===== src/rtl/mme_pkg.sv =====
// Shared constants and helpers for the matrix multiply engine result path.
package mme_pkg;

  function automatic int unsigned clog2(input int unsigned v);
    int unsigned r;
    r = 0;
    while ((32'd1 << r) < v) r++;
    return r;
  endfunction

  localparam int unsigned MME_WIDTH     = 8;
  localparam int unsigned MME_RES_WIDTH = MME_WIDTH + clog2(MME_WIDTH);

endpackage


===== src/rtl/pipe_reg_stage.sv =====
// One-entry valid/ready pipeline register; accepts whenever empty or draining.
module pipe_reg_stage #(
  parameter int unsigned DW = 8
) (
  input  logic          clk_i,
  input  logic          rst_i,
  input  logic          in_valid_i,
  output logic          in_ready_o,
  input  logic [DW-1:0] in_data_i,
  output logic          out_valid_o,
  input  logic          out_ready_i,
  output logic [DW-1:0] out_data_o
);

  logic          valid_q, valid_d;
  logic [DW-1:0] data_q, data_d;

  always_comb begin
    in_ready_o = !valid_q || out_ready_i;
    valid_d    = valid_q;
    data_d     = data_q;
    if (in_ready_o) begin
      valid_d = in_valid_i;
      if (in_valid_i) data_d = in_data_i;
    end
  end

  always_ff @(posedge clk_i or posedge rst_i) begin
    if (rst_i) begin
      valid_q <= 1'b0;
      data_q  <= '0;
    end else begin
      valid_q <= valid_d;
      data_q  <= data_d;
    end
  end

  assign out_valid_o = valid_q;
  assign out_data_o  = data_q;

endmodule


===== src/rtl/result_narrower.sv =====
// Two-stage streaming narrower: shift/round into S1, saturate into S2, count clamps.
// Rounding (round-half-up) is enabled by defining NARROW_ROUND_EN; otherwise truncation.
module result_narrower
  import mme_pkg::*;
#(
  parameter int unsigned WIDTH     = MME_WIDTH,
  parameter int unsigned RES_WIDTH = MME_RES_WIDTH,
  parameter int unsigned SHIFT     = 0,
  parameter int unsigned CNT_WIDTH = 16
) (
  input  logic                 clk_i,
  input  logic                 rst_i,
  input  logic                 in_valid_i,
  output logic                 in_ready_o,
  input  logic [RES_WIDTH-1:0] in_sum_i,
  input  logic                 in_last_i,
  output logic                 out_valid_o,
  input  logic                 out_ready_i,
  output logic [WIDTH-1:0]     out_data_o,
  output logic                 out_sat_o,
  output logic                 out_last_o,
  output logic [CNT_WIDTH-1:0] sat_count_o
);

  localparam int unsigned TW = RES_WIDTH + 1;

`ifdef NARROW_ROUND_EN
  localparam int unsigned RSH = (SHIFT > 0) ? SHIFT - 1 : 0;
  localparam logic [TW-1:0] RND = (SHIFT > 0) ? (TW'(1) << RSH) : '0;
`else
  localparam logic [TW-1:0] RND = '0;
`endif

  logic [TW-1:0]    t;
  logic             s1_ready, s1_valid, s2_ready;
  logic [TW:0]      s1_q;
  logic             sat;
  logic [WIDTH-1:0] narrowed;
  logic [CNT_WIDTH-1:0] sat_cnt_q, sat_cnt_d;

  // Extra top bit keeps the rounding carry from wrapping.
  always_comb t = ({1'b0, in_sum_i} + RND) >> SHIFT;

  pipe_reg_stage #(.DW(TW + 1)) u_s1 (
    .clk_i       (clk_i),
    .rst_i       (rst_i),
    .in_valid_i  (in_valid_i),
    .in_ready_o  (s1_ready),
    .in_data_i   ({in_last_i, t}),
    .out_valid_o (s1_valid),
    .out_ready_i (s2_ready),
    .out_data_o  (s1_q)
  );

  always_comb begin
    sat      = |s1_q[TW-1:WIDTH];
    narrowed = sat ? '1 : s1_q[WIDTH-1:0];
  end

  pipe_reg_stage #(.DW(WIDTH + 2)) u_s2 (
    .clk_i       (clk_i),
    .rst_i       (rst_i),
    .in_valid_i  (s1_valid),
    .in_ready_o  (s2_ready),
    .in_data_i   ({s1_q[TW], sat, narrowed}),
    .out_valid_o (out_valid_o),
    .out_ready_i (out_ready_i),
    .out_data_o  ({out_last_o, out_sat_o, out_data_o})
  );

  assign in_ready_o = s1_ready && !rst_i;

  always_comb begin
    sat_cnt_d = sat_cnt_q;
    if (out_valid_o && out_ready_i && out_sat_o && (sat_cnt_q != '1))
      sat_cnt_d = sat_cnt_q + CNT_WIDTH'(1);
  end

  always_ff @(posedge clk_i or posedge rst_i) begin
    if (rst_i) sat_cnt_q <= '0;
    else       sat_cnt_q <= sat_cnt_d;
  end

  assign sat_count_o = sat_cnt_q;

endmodule

===== config.mk =====
export PLATFORM = ihp-sg13g2
export DESIGN_NAME = result_narrower
export DESIGN_NICKNAME = d
export VERILOG_FILES = /design/src/rtl/mme_pkg.sv /design/src/rtl/pipe_reg_stage.sv /design/src/rtl/result_narrower.sv
export SDC_FILE = /design/constraint.sdc
export NUM_CORES = 1
export LEC_CHECK = 0
export ABC_CLOCK_PERIOD_IN_PS = 1000
export BUFFER_PORTS_ARGS = -buffer_cell sg13g2_buf_2
export CORE_ASPECT_RATIO = 1.25
export CORE_MARGIN = 20
export CORE_UTILIZATION = 49
export CTS_BUF_LIST = sg13g2_buf_8
export DETAILED_ROUTE_END_ITERATION = 8
export HOLD_SLACK_MARGIN = 0.06
export PLACE_DENSITY = 0.79
export SLEW_MARGIN = 40
export SYNTH_ARGS = -nofsm -noshare
export SYNTH_HDL_FRONTEND = slang
export SYNTH_SLANG_ARGS = --single-unit

===== constraint.sdc =====
create_clock -name clk_i -period 1 [get_ports clk_i]
set_input_delay 0.1 -clock clk_i [delete_from_list [all_inputs] [get_ports clk_i]]
set_output_delay 0.1 -clock clk_i [all_outputs]
set_load 0.01 [all_outputs]

Word level (Yosys, flattened, before mapping). Cells that the tools add are included.

$add $sub $neg: 1. Eq/ne operators: 1. Muxes and demuxes: 1. Reduce and logical (&&, ||, !) cells: 12.

Operators by type and width (count): adder 16 x 1 -> 16 bit, second input constant (1); != test 16 bit, second input constant (1); 2-to-1 mux 8 bit (1); logical AND 1 bit (4); AND reduction 2 bit (2); logical NOT 1 bit (3); OR reduction 3 bit (1); logical OR 1 bit (2).

Register bits: 40. Bits of input ports: 16. Output and inout port bits: 28. Logic and storage cells: 20.

Longest topological paths before layout. Gate-level depths: netlist of the first run.

Word-level depth: 4. Gate-level depth with buffers: 5. Gate-level depth less buffers: 4.

Hierarchy. From an unflattened synthesis of the first run, not the netlist that was laid out.

Cells, all modules: 151. Area, all modules: 3316.7 µm².

By module, submodules not included: result_narrower (instances 1, cells an instance 93, area each 1542.2 µm², seq. area each 783.8 µm²); pipe_reg_stage at u_s1 (instances 1, cells an instance 32, area each 990.7 µm², seq. area each 685.8 µm²); pipe_reg_stage at u_s2 (instances 1, cells an instance 26, area each 783.8 µm², seq. area each 538.9 µm²).

Worst setup path before layout of the first run. Ideal clock, no wire load.

Path type: reg-to-reg. Start: reg sat_cnt_q[2], in the netlist sat_count_o[2]. End: reg sat_cnt_q[14], in the netlist sat_count_o[14]. Setup time: 0.122 ns. Arrival time: 1.022 ns. Required time: 0.878 ns. Setup slack: -0.144 ns. Cell stages (with the launch flop): 5. Buffers on the path: 0. Period minus slack after synthesis: 1.144 ns. Cell sequence: dfrbpq_1 nand4_1 nor3_2 and4_1 mux2_1.

Word-level cells in the longest chain between the ends: 2. Elaborated cells on any way between the ends: 3. Those cells by class: add/sub (1); eq/ne (1); reduce/logical (1).

Ends and longest elaborated chain: start, declared (line result_narrower.sv:39) `logic [CNT_WIDTH-1:0] sat_cnt_q, sat_cnt_d;`; start signal, assigned (line result_narrower.sv:81) `else sat_cnt_q <= sat_cnt_d;`; branches (longest 2 deep; another with adder 16 x 1 -> 16 bit).

Parallel ways; which one is timed is not known. A chain may end at the register's enable or synchronous reset.

Worst setup path in the final report of the first run.
Start: reg sat_cnt_q[2], in the netlist sat_count_o[2]. End: reg sat_cnt_q[10], in the netlist sat_count_o[10].

Same word-level chain as after synthesis.

==> Implementation_results.wiki, run 1 <==
{| class="wikitable"
! Metric !! Value
|-
| Commonest register cell after synthesis || dfrbpq_1
|-
| Worst path cell trace || nand4_1 > buf_2 > nor3_2 > buf_2 > nand4_1 > xnor2_1
|-
| Inserted Clock Buffers || 9
|-
| Endpoint class of the critical path || flip-flop
|-
| Smallest hold slack || 0.09678 ns
|-
| Yosys Warn Count || 1
|-
| Clock insertion delay at the later pin of the skew report || 0.17 ns
|-
| Layout area overhead || 32.47%
|-
| CTS tree || done
|-
| Maximum capacitance violations || 0
|-
| Area post-placement || 3769 µm²
|-
| Worst Max-Slew Pin Slew || 0.2227 ns
|-
| Via count || 1368
|-
| Residual DRC || 0
|-
| Clock transition at path regs || 0.03 ns
|-
| Gate count of the mapped netlist || 147
|-
| Maximum number of pins on one net before global-route repair || 9
|-
| Clock period minus final worst setup slack || 1.039 ns
|-
| Pwr/cell area || 1075 nW/µm²
|-
| Cell with the most instances after synthesis || dfrbpq_1
|-
| Fraction of post-synthesis cell area in the top cell type by area || 0.6353
|-
| Instance count after placement with tap cells included || 223
|-
| Nets || 255
|-
| Buffering stage count on the worst path with inverters included || 2
|-
| Cell type contributing the most total cell area after synthesis || dfrbpq_1
|-
| Num ports || 44
|-
| Mean number of vias per cell || 5.607
|-
| Run status || finished, violations left
|-
| Violated checks || setup timing
|-
| Highest clock rate || 962.1 MHz
|-
| Arrival @ worst endpoint || 1.09 ns
|-
| Die X || 111.0 µm
|-
| Unrepaired setup endpoints after global routing || yes
|-
| Number of max-fanout violations in the final report || 0
|-
| Fraction of layout instances using a drive strength above 1 || 0.3033
|-
| CP max stage cell || dfrbpq_2
|-
| Number of non-filler instances in the completed layout || 244
|-
| CP max stage delay || 0.18 ns
|-
| Largest cells by area after synthesis || dfrbpq_1 64%, mux2_1 9.4%, nand2_1 4.9%, nand3_1 4.1%, nand4_1 2.8%
|-
| Diodes inserted || 0
|-
| Post-Route Skew || 0.002467 ns
|-
| Largest voltage drop on the vdd net || 9822 µV
|-
| Clock tree root buffer cell || buf_8
|-
| Number of DRC violations after detailed-routing iteration 0 || 85
|-
| Synth Net Count || 163
|-
| Final setup slack of the worst path || -0.03935 ns
|-
| Wire length per cell after detailed routing || 24.72 µm
|-
| Gr ovfl total || 0
|-
| Average size of a mapped cell || 20.98 µm²
|-
| Clock Tree Buf Depth || 2
|-
| Die Ht || 128.7 µm
|-
| First-pass GRT wire length || 9252 µm
|-
| Initial core utilization || 0.5257
|-
| Maximum fanout along the worst path || 6
|-
| Number of antenna violations at the first check in global routing || 0
|-
| Yosys cell types || 22
|-
| Reg2Reg Launch Point || sat_count_o[2]
|-
| Reg-to-reg setup timing slack || -0.04 ns
|-
| Static Leakage || 141.8 nW
|-
| Type of element launching the critical path || flip-flop
|-
| Worst rel slew slack || 0.9112
|-
| Cell area after technology mapping || 3084 µm²
|-
| Slew Viols, Final || 0
|-
| Final hold violation count || 0
|-
| Top Family by Delay on Critical Path || simple AND/OR/NAND/NOR gates
|-
| Area inside the core boundary || 5868 µm²
|-
| 1st-pass router iterations || 4
|-
| Required time of the critical path || 1.05 ns
|-
| Share of the core filled with cells in the final layout || 0.6964
|-
| Share of synthesized area occupied by flip-flops and latches || 0.6353
|-
| Final cell area excluding filler cells || 4086 µm²
|-
| N_taps || 0
|-
| Post-synth top cells || 40 x dfrbpq_1, 21 x nand2_1, 16 x mux2_1
|-
| Launch point of the worst hold path || in_valid_i
|-
| Source of the critical timing path || sat_count_o[2]
|-
| Total half-perimeter wirelength after legalization and detailed placement || 4749 µm
|-
| DRT Wirelength || 6032 µm
|-
| Sinks on the clock net || 40
|-
| Global-route usage over all layers || 0.06143
|-
| # setup viols final || 6
|-
| Clock H-tree levels || 3
|-
| Final worst path period share || 1.039
|-
| Port Buffers || 43
|-
| Min-delay worst type || input pin to flip-flop
|-
| Final ANT Viol Nets || 0
|-
| Worst setup path class || flip-flop to flip-flop
|-
| Row count || 22
|-
| Flip-flop and latch count after synthesis || 40
|-
| Weighted congestion reported at the end of routability-driven placement || 0.5132
|-
| Vias in the first global route || 1393
|-
| Overall die area || 14280 µm²
|}
==> path summary, 6_finish.rpt <==
check	endpoint	cells after the start
setup / recovery	sat_count_o[10]	6
hold / removal	u_s1.out_valid_o	2
setup reg to reg	sat_count_o[10]	6
hold reg to reg	u_s2.out_data_o[6]	2
max in group asynchronous	sat_count_o[0]	3
min in group asynchronous	u_s1.out_valid_o	2
==> layer usage <==
layer / GRT usage / wire [µm]
Metal3: 0.08631 / 2462
Metal4: 0 / 104
Metal2: 0.1724 / 3465
Metal5: 0 / 0
==> report_power, final <==
group / switching, mW / internal (mW)
sequential: 0.104 / 2.51
clock: 0.419 / 0.681
combinational: 0.337 / 0.345
total: 0.860 / 3.53
==> metrics by stage <==
stage | setup slack, ns | TNS, ns | power [mW]
after floorplan | -0.06816 | -0.07726 | 2.924
after global placement | 0.008837 | 0 | 3.249
after detailed placement | -0.05598 | -0.1964 | 3.291
after CTS | -0.003232 | -0.003232 | 4.408
after global routing | -0.1216 | -0.8179 | 4.544
final | -0.03935 | -0.1076 | 4.394
==> cells by family (layout without fill, tap and decap cells) <==
| logic type | after synthesis | after routing | share of synthesized area |
|---|---|---|---|
| AND/OR/NAND/NOR | 66 | 66 | 0.1912 |
| flip-flops | 40 | 40 | 0.6353 |
| multiplexers | 16 | 16 | 0.09412 |
| AO/OA/AOI/OAI | 9 | 9 | 0.02882 |
| buffers and inverters | 9 | 106 | 0.01765 |
| XOR/XNOR | 7 | 7 | 0.03294 |
==> final cells by class <==
type | instances | area (µm²)
clock buffers | 9 | 212.3
clock inverters | 7 | 38.10
fillers | 265 | 1782
inverters | 6 | 34.47
multi-input cells | 98 | 1094
flip-flops and latches | 40 | 1974
repair buffers | 84 | 733.0
==> what timing repair did <==
action / in CTS / in global routing
endpoints found under the hold margin: 0 / 0
gates resized for setup: 2 / 4
hold buffers: 0 / 0
gates cloned: 0 / 0
setup endpoints to repair: 10 / 18
setup buffers: 2 / 3
pin swaps: 4 / 11
==> sequential cells by signal, summed over array words and instances (netlist names) <==
| register | cells |
|---|---|
| u_s2.out_valid_o | 1 |
| u_s1.out_data_o | 12 |
| u_s1.out_valid_o | 1 |
| sat_count_o | 16 |
| u_s2.out_data_o | 10 |
==> cell usage in the layout (no fill, tap or decap), drive strengths merged <==
master / synthesis / routed
a21oi: 5 / 5
dfrbpq: 40 / 40
nor2b: 3 / 3
nand2: 21 / 21
nand2b: 6 / 6
or3: 1 / 1
o21ai: 2 / 2
xor2: 1 / 1
and4: 1 / 1
nor2: 4 / 4
inv: 6 / 13
mux2: 16 / 16
xnor2: 6 / 6
and3: 1 / 1
a21o: 2 / 2
nand4: 8 / 8
buf: 3 / 93
nor3: 2 / 2
and2: 4 / 4
nand3: 14 / 14
nor4: 1 / 1
Note: power is estimated with default switching activity, not from simulation.
==> inputs of run 2 (changes only) <==
ABC_AREA = 1   (was default)
CORE_UTILIZATION = 50   (was 49)
REMOVE_ABC_BUFFERS = 1   (was default)
==> Implementation_results.wiki, run 2 <==
{| class="wikitable"
! Metric !! Value
|-
| Number of max-fanout violations in the final report || 0
|-
| Tot Pwr || 4.267 mW
|-
| Clock transition at path regs || 0.03 ns
|-
| Run status || finished, violations left
|-
| Worst setup path class || flip-flop to flip-flop
|-
| 1st-pass router iterations || 4
|-
| First-pass GRT wire length || 9885 µm
|-
| Area post-placement || 4135 µm²
|-
| Most common cell after layout, fill and taps aside || buf_1
|-
| Wire length per cell after detailed routing || 20.42 µm
|-
| DRT Wirelength || 6208 µm
|-
| Share of synthesized area occupied by flip-flops and latches || 0.5819
|-
| Worst rel slew slack || 0.9014
|-
| Initial core utilization || 0.5309
|-
| Num ports || 44
|-
| Gr ovfl total || 0
|-
| Die X || 113.4 µm
|-
| Endpoint class of the critical path || flip-flop
|-
| Average size of a mapped cell || 16.59 µm²
|-
| Arrival @ worst endpoint || 1.61 ns
|-
| Residual DRC || 0
|-
| Buffering stage count on the worst path with inverters included || 8
|-
| Yosys Warn Count || 1
|-
| Port Buffers || 43
|-
| Worst Max-Slew Pin Slew || 0.2473 ns
|-
| Flip-flop and latch count after synthesis || 40
|-
| Final cell area excluding filler cells || 4436 µm²
|-
| Most frequent cell on the critical path || buf_1
|-
| Worst path cell trace || nand2_2 > nor3_2 > nand4_1 > buf_1 > buf_1 > buf_1 > buf_1 > buf_1 > buf_1 > buf_1 > buf_1 > o21ai_1 > and2_1 > nand3_1 > nand2_1
|-
| Pwr/cell area || 961.9 nW/µm²
|-
| Number of filler instances in the final layout || 296
|-
| Die Ht || 131.8 µm
|-
| Fraction of post-synthesis cell area in the top cell type by area || 0.5819
|-
| Reg-to-reg setup timing slack || -0.56 ns
|-
| Post-Route Skew || 0.002550 ns
|-
| Sinks on the clock net || 40
|-
| CP max stage delay || 0.18 ns
|-
| Cell type contributing the most total cell area after synthesis || dfrbpq_1
|-
| Fraction of layout instances using a drive strength above 1 || 0.2566
|-
| # setup viols final || 16
|-
| CP Capture Point || sat_count_o[8]
|-
| Final worst path period share || 1.559
|-
| Row count || 23
|-
| Static Leakage || 150.5 nW
|-
| Vias in the first global route || 1592
|-
| Unrepaired setup endpoints after global routing || yes
|-
| CTS tree || done
|-
| Flip-flop count of the largest register after layout || 16
|-
| Top Family by Delay on Critical Path || simple AND/OR/NAND/NOR gates
|-
| Via count || 1583
|-
| Setup slack at placement || -0.4826 ns
|-
| Yosys cell types || 20
|-
| Cell with the most instances after synthesis || dfrbpq_1
|-
| Inserted Clock Buffers || 9
|-
| Commonest register cell after synthesis || dfrbpq_1
|-
| Mean number of vias per cell || 5.207
|-
| Number of DRC violations after detailed-routing iteration 0 || 71
|-
| Final setup slack of the worst path || -0.5592 ns
|-
| CP max stage cell || dfrbpq_1
|-
| Required time of the critical path || 1.05 ns
|-
| Clock period minus final worst setup slack || 1.559 ns
|-
| Weighted congestion reported at the end of routability-driven placement || 0.5005
|-
| Clock H-tree levels || 3
|-
| Worst reg2reg endpoint || sat_count_o[8]
|-
| Critical Path Stages || 15
|-
| Register-to-Register Path Depth || 15
|-
| Nets || 322
|-
| Commonest cells after routing, fill and taps aside || 48 x buf_1, 46 x buf_2, 39 x dfrbpq_1, 32 x inv_1, 28 x nand2_1
|-
| Layout area overhead || 31.73%
|-
| N_taps || 0
|-
| Post-synth top cells || 40 x dfrbpq_1, 34 x nand2_1, 32 x inv_1
|-
| Diodes inserted || 0
|-
| Share of the core filled with cells in the final layout || 0.6994
|-
| Highest clock rate || 641.4 MHz
|-
| Maximum number of pins on one net before global-route repair || 9
|-
| Final ANT Viol Nets || 0
|-
| Global-route usage over all layers || 0.06138
|-
| Total half-perimeter wirelength after legalization and detailed placement || 4848 µm
|-
| Overall die area || 14940 µm²
|-
| Number of antenna violations at the first check in global routing || 0
|-
| Maximum fanout along the worst path || 3
|-
| Cell area after technology mapping || 3368 µm²
|-
| Largest voltage drop on the vdd net || 14820 µV
|-
| Clock insertion delay at the later pin of the skew report || 0.17 ns
|-
| Final hold violation count || 0
|-
| Clock tree root buffer cell || buf_8
|-
| Source of the critical timing path || sat_count_o[0]
|-
| Slew Viols, Final || 0
|-
| Type of element launching the critical path || flip-flop
|-
| Area inside the core boundary || 6343 µm²
|-
| Clock Tree Buf Depth || 2
|-
| Min-delay worst type || input pin to flip-flop
|-
| Violated checks || setup timing
|-
| Gate count of the mapped netlist || 203
|-
| Reg2Reg Launch Point || sat_count_o[0]
|-
| Largest cells by area after synthesis || dfrbpq_1 58%, nand2_1 7.3%, inv_1 5.2%, o21ai_1 5.1%, mux2_1 4.3%
|-
| Maximum capacitance violations || 0
|}
==> run 2: cells by family after synthesis <==
family | count (synthesis) | share of synthesized area
AOI/OAI and AO/OA | 27 | 0.07274
xor gates and xnor gates | 4 | 0.01724
buffers and inverters | 40 | 0.07328
DFF | 40 | 0.5819
muxes | 8 | 0.04310
and+or+nand+nor | 84 | 0.2117
==> run 2: worst min path at each step <==
stage / to / startpoint / slack [ns] / cells after the start
after floorplan: u_s2.out_valid_o / out_ready_i / 0.18 / 1
after global placement: u_s2.out_valid_o / out_ready_i / 0.26 / 2
after detailed placement: u_s2.out_valid_o / out_ready_i / 0.26 / 2
after CTS: u_s2.out_valid_o / out_ready_i / 0.08 / 2
after global routing: u_s2.out_valid_o / out_ready_i / 0.08 / 2
final: u_s2.out_valid_o / out_ready_i / 0.09 / 2
==> run 2: routing by layer <==
metal / wire, µm / GRT usage / vias to the layer above
Metal1: - / - / 884
Metal2: 3487 / 0.1555 / 679
Metal3: 2606 / 0.09615 / 20
Metal4: 114 / 0 / 0
Metal5: 0 / 0 / -
==> run 2: worst reg2reg max path, stage delays in order, from the launching register on <==
cell and delay, ns:
dfrbpq_1 0.18, nand2_2 0.07, nor3_2 0.12, nand4_1 0.17, buf_1 0.11, buf_1 0.06
buf_1 0.06, buf_1 0.06, buf_1 0.06, buf_1 0.06, buf_1 0.06, buf_1 0.09
o21ai_1 0.10, and2_1 0.10, nand3_1 0.08, nand2_1 0.05
==> run 2: where the power goes <==
| part | internal [mW] | switching (mW) |
|---|---|---|
| Clock | 0.659 | 0.390 |
| Sequential | 2.47 | 0.0826 |
| Combinational | 0.307 | 0.354 |
==> run 2: metrics by stage <==
step | instances | hold slack, ns | setup TNS, ns
floorplan | 195 | 0.1819 | -12.64
global placement | 287 | 0.2577 | -5.485
detailed placement | 287 | 0.2639 | -7.214
CTS | 304 | 0.08115 | -7.330
global route | 304 | 0.08207 | -10.39
finish | 304 | 0.09078 | -8.014
==> run 2: final cells by class <==
class | count | area (µm²) | share of cell area
clock buffer | 9 | 212.3 | 0.04785
inverter | 32 | 174.2 | 0.03926
multi-input combinational | 123 | 1190 | 0.2683
sequential | 40 | 1961 | 0.4421
timing repair buffer | 100 | 898.1 | 0.2025
==> run 2: what timing repair did <==
item | CTS | global route
pin swaps | 1 | 5
hold buffers | 0 | 0
setup buffers | 9 | 1
resized for setup | 5 | 3
endpoints found under the setup margin | 16 | 22
gates cloned | 0 | 0
endpoints found under the hold margin | 0 | 0
==> inputs of run 3 (changes only) <==
CORE_MARGIN = 22   (was 20)
==> Implementation_results.wiki, run 3 (synthesis gave the netlist of run 2 again) <==
{| class="wikitable"
! Metric !! Value
|-
| Top Family by Delay on Critical Path || simple AND/OR/NAND/NOR gates
|-
| Clock insertion delay at the later pin of the skew report || 0.17 ns
|-
| Number of max-fanout violations in the final report || 0
|-
| Worst setup path class || flip-flop to flip-flop
|-
| Gr ovfl total || 0
|-
| Vias in the first global route || 1606
|-
| Port Buffers || 43
|-
| Min-delay worst type || input pin to flip-flop
|-
| Clock tree root buffer cell || buf_8
|-
| Run status || finished, violations left
|-
| Clock H-tree levels || 3
|-
| Overall die area || 15940 µm²
|-
| Fraction of layout instances using a drive strength above 1 || 0.3290
|-
| Clock Tree Buf Depth || 2
|-
| Wire length per cell after detailed routing || 21.36 µm
|-
| Die X || 117.4 µm
|-
| Setup_tns || -6.594 ns
|-
| Weighted congestion reported at the end of routability-driven placement || 0.5091
|-
| Clock period minus final worst setup slack || 1.491 ns
|-
| Highest clock rate || 670.5 MHz
|-
| Number of non-filler instances in the completed layout || 307
|-
| Post-Route Skew || 0.001716 ns
|-
| Endpoint class of the critical path || flip-flop
|-
| Nets || 325
|-
| Buffering stage count on the worst path with inverters included || 4
|-
| Layout area overhead || 34.54%
|-
| Maximum fanout along the worst path || 2
|-
| Maximum number of pins on one net before global-route repair || 9
|-
| Initial core utilization || 0.5088
|-
| Num ports || 44
|-
| Final ANT Viol Nets || 0
|-
| First-pass GRT wire length || 10090 µm
|-
| Diodes inserted || 0
|-
| Pwr/cell area || 949.1 nW/µm²
|-
| 1st-pass router iterations || 4
|-
| Number of DRC violations after detailed-routing iteration 0 || 83
|-
| Inserted Clock Buffers || 9
|-
| Most common cell after layout, fill and taps aside || buf_2
|-
| Worst path cell trace || nand2_2 > nor3_2 > nand4_1 > nor3_2 > nand4_1 > buf_1 > buf_1 > buf_1 > buf_1 > nor2_2 > nor2_1 > nor2_1 > nand3_1 > nand2_1
|-
| Commonest cells after routing, fill and taps aside || 53 x buf_2, 43 x buf_1, 37 x dfrbpq_1, 29 x inv_1, 24 x nand2_1
|-
| Routed Metal4 length || 221 µm
|-
| Instance count after placement with tap cells included || 287
|-
| Required time of the critical path || 1.05 ns
|-
| Violated checks || setup timing
|-
| Die Ht || 135.8 µm
|-
| Via count || 1632
|-
| N_taps || 0
|-
| Number of antenna violations at the first check in global routing || 0
|-
| Total half-perimeter wirelength after legalization and detailed placement || 4959 µm
|-
| DRT Wirelength || 6559 µm
|-
| Largest voltage drop on the vdd net || 31810 µV
|-
| CTS tree || done
|-
| Area inside the core boundary || 6619 µm²
|-
| Global-route usage over all layers || 0.05979
|-
| Unrepaired setup endpoints after global routing || yes
|-
| Maximum capacitance violations || 0
|-
| Slew Viols, Final || 0
|-
| Wl on Metal2 || 3753 µm
|-
| Mean number of vias per cell || 5.316
|-
| Final worst path period share || 1.491
|-
| Worst Max-Slew Pin Slew || 0.2032 ns
|-
| Arrival @ worst endpoint || 1.54 ns
|-
| Row count || 24
|-
| Sinks on the clock net || 40
|-
| Final setup slack of the worst path || -0.4914 ns
|-
| CP max stage cell || dfrbpq_1
|-
| Metal3 WL || 2583 µm
|-
| CP max stage delay || 0.18 ns
|-
| Residual DRC || 0
|-
| Most frequent cell on the critical path || buf_1
|-
| Type of element launching the critical path || flip-flop
|-
| Flip-flop count of the largest register after layout || 16
|-
| Worst rel slew slack || 0.9190
|-
| # setup viols final || 16
|-
| Clock transition at path regs || 0.03 ns
|-
| Final hold violation count || 0
|-
| Static Leakage || 160.7 nW
|}
[run 3: worst register-to-register path: stages, from the launching register on]
cell and delay [ns]:
dfrbpq_1 0.18, nand2_2 0.06, nor3_2 0.08, nand4_1 0.15
nor3_2 0.11, nand4_1 0.16, buf_1 0.11, buf_1 0.06
buf_1 0.07, buf_1 0.08, nor2_2 0.05, nor2_1 0.04
nor2_1 0.06, nand3_1 0.09, nand2_1 0.06
[run 3: cell type report]
class / instances / area, µm²
repair buffers: 103 / 930.8
clock buffers: 9 / 212.3
multi-input cells: 123 / 1243
flip-flops and latches: 40 / 1965
fillers: 318 / 2088
inverters: 32 / 179.6
[run 3: report_power, final]
| group | total, mW | switching, mW | internal [mW] |
|---|---|---|---|
| clock network | 1.04 | 0.383 | 0.659 |
| registers | 2.56 | 0.0801 | 2.48 |
| logic | 0.697 | 0.376 | 0.321 |
| total | 4.30 | 0.840 | 3.46 |
[run 3: routing by layer]
metal   share of wire  up-vias  global-route usage
Metal1              -      892                   -
Metal2           0.57      702              0.1696
Metal4          0.034        0                   0
Metal5              0        -                   0
Metal3           0.39       38             0.08255
[run 3: what timing repair did]
| item | in CTS | in global routing |
|---|---|---|
| gates resized for setup | 10 | 20 |
| hold buffers | 0 | 0 |
| setup endpoints to repair | 16 | 25 |
| setup buffers | 11 | 3 |
| gates cloned | 0 | 0 |
| pin swaps | 5 | 7 |
[run 3: final timing paths]
kind	startpoint	cells after the start	endpoint	slack, ns
worst max-delay path	sat_count_o[0]	14	sat_count_o[13]	-0.49
worst min-delay path	out_ready_i	2	u_s2.out_valid_o	0.09
worst max register to register	sat_count_o[0]	14	sat_count_o[13]	-0.49
worst min register to register	u_s1.out_data_o[12]	2	u_s1.out_data_o[12]	0.29
max in group asynchronous	rst_i	3	u_s1.out_data_o[3]	0.43
min in group asynchronous	rst_i	2	u_s1.out_valid_o	0.30
[run 3: per-stage QoR]
stage                     hold WS [ns]  power (mW)  utilization  setup slack, ns  cell area (µm²)
final                          0.09379       4.300       0.6845          -0.4914             4531
after global routing           0.09722       4.478       0.6845          -0.6390             4531
after CTS                      0.07895       4.301       0.6716          -0.4222             4445
after detailed placement        0.2606       3.240       0.6225          -0.4284             4121
after global placement          0.2575       3.215       0.6225          -0.3567             4121
after floorplan                 0.1819       2.889            -          -0.8687             3295
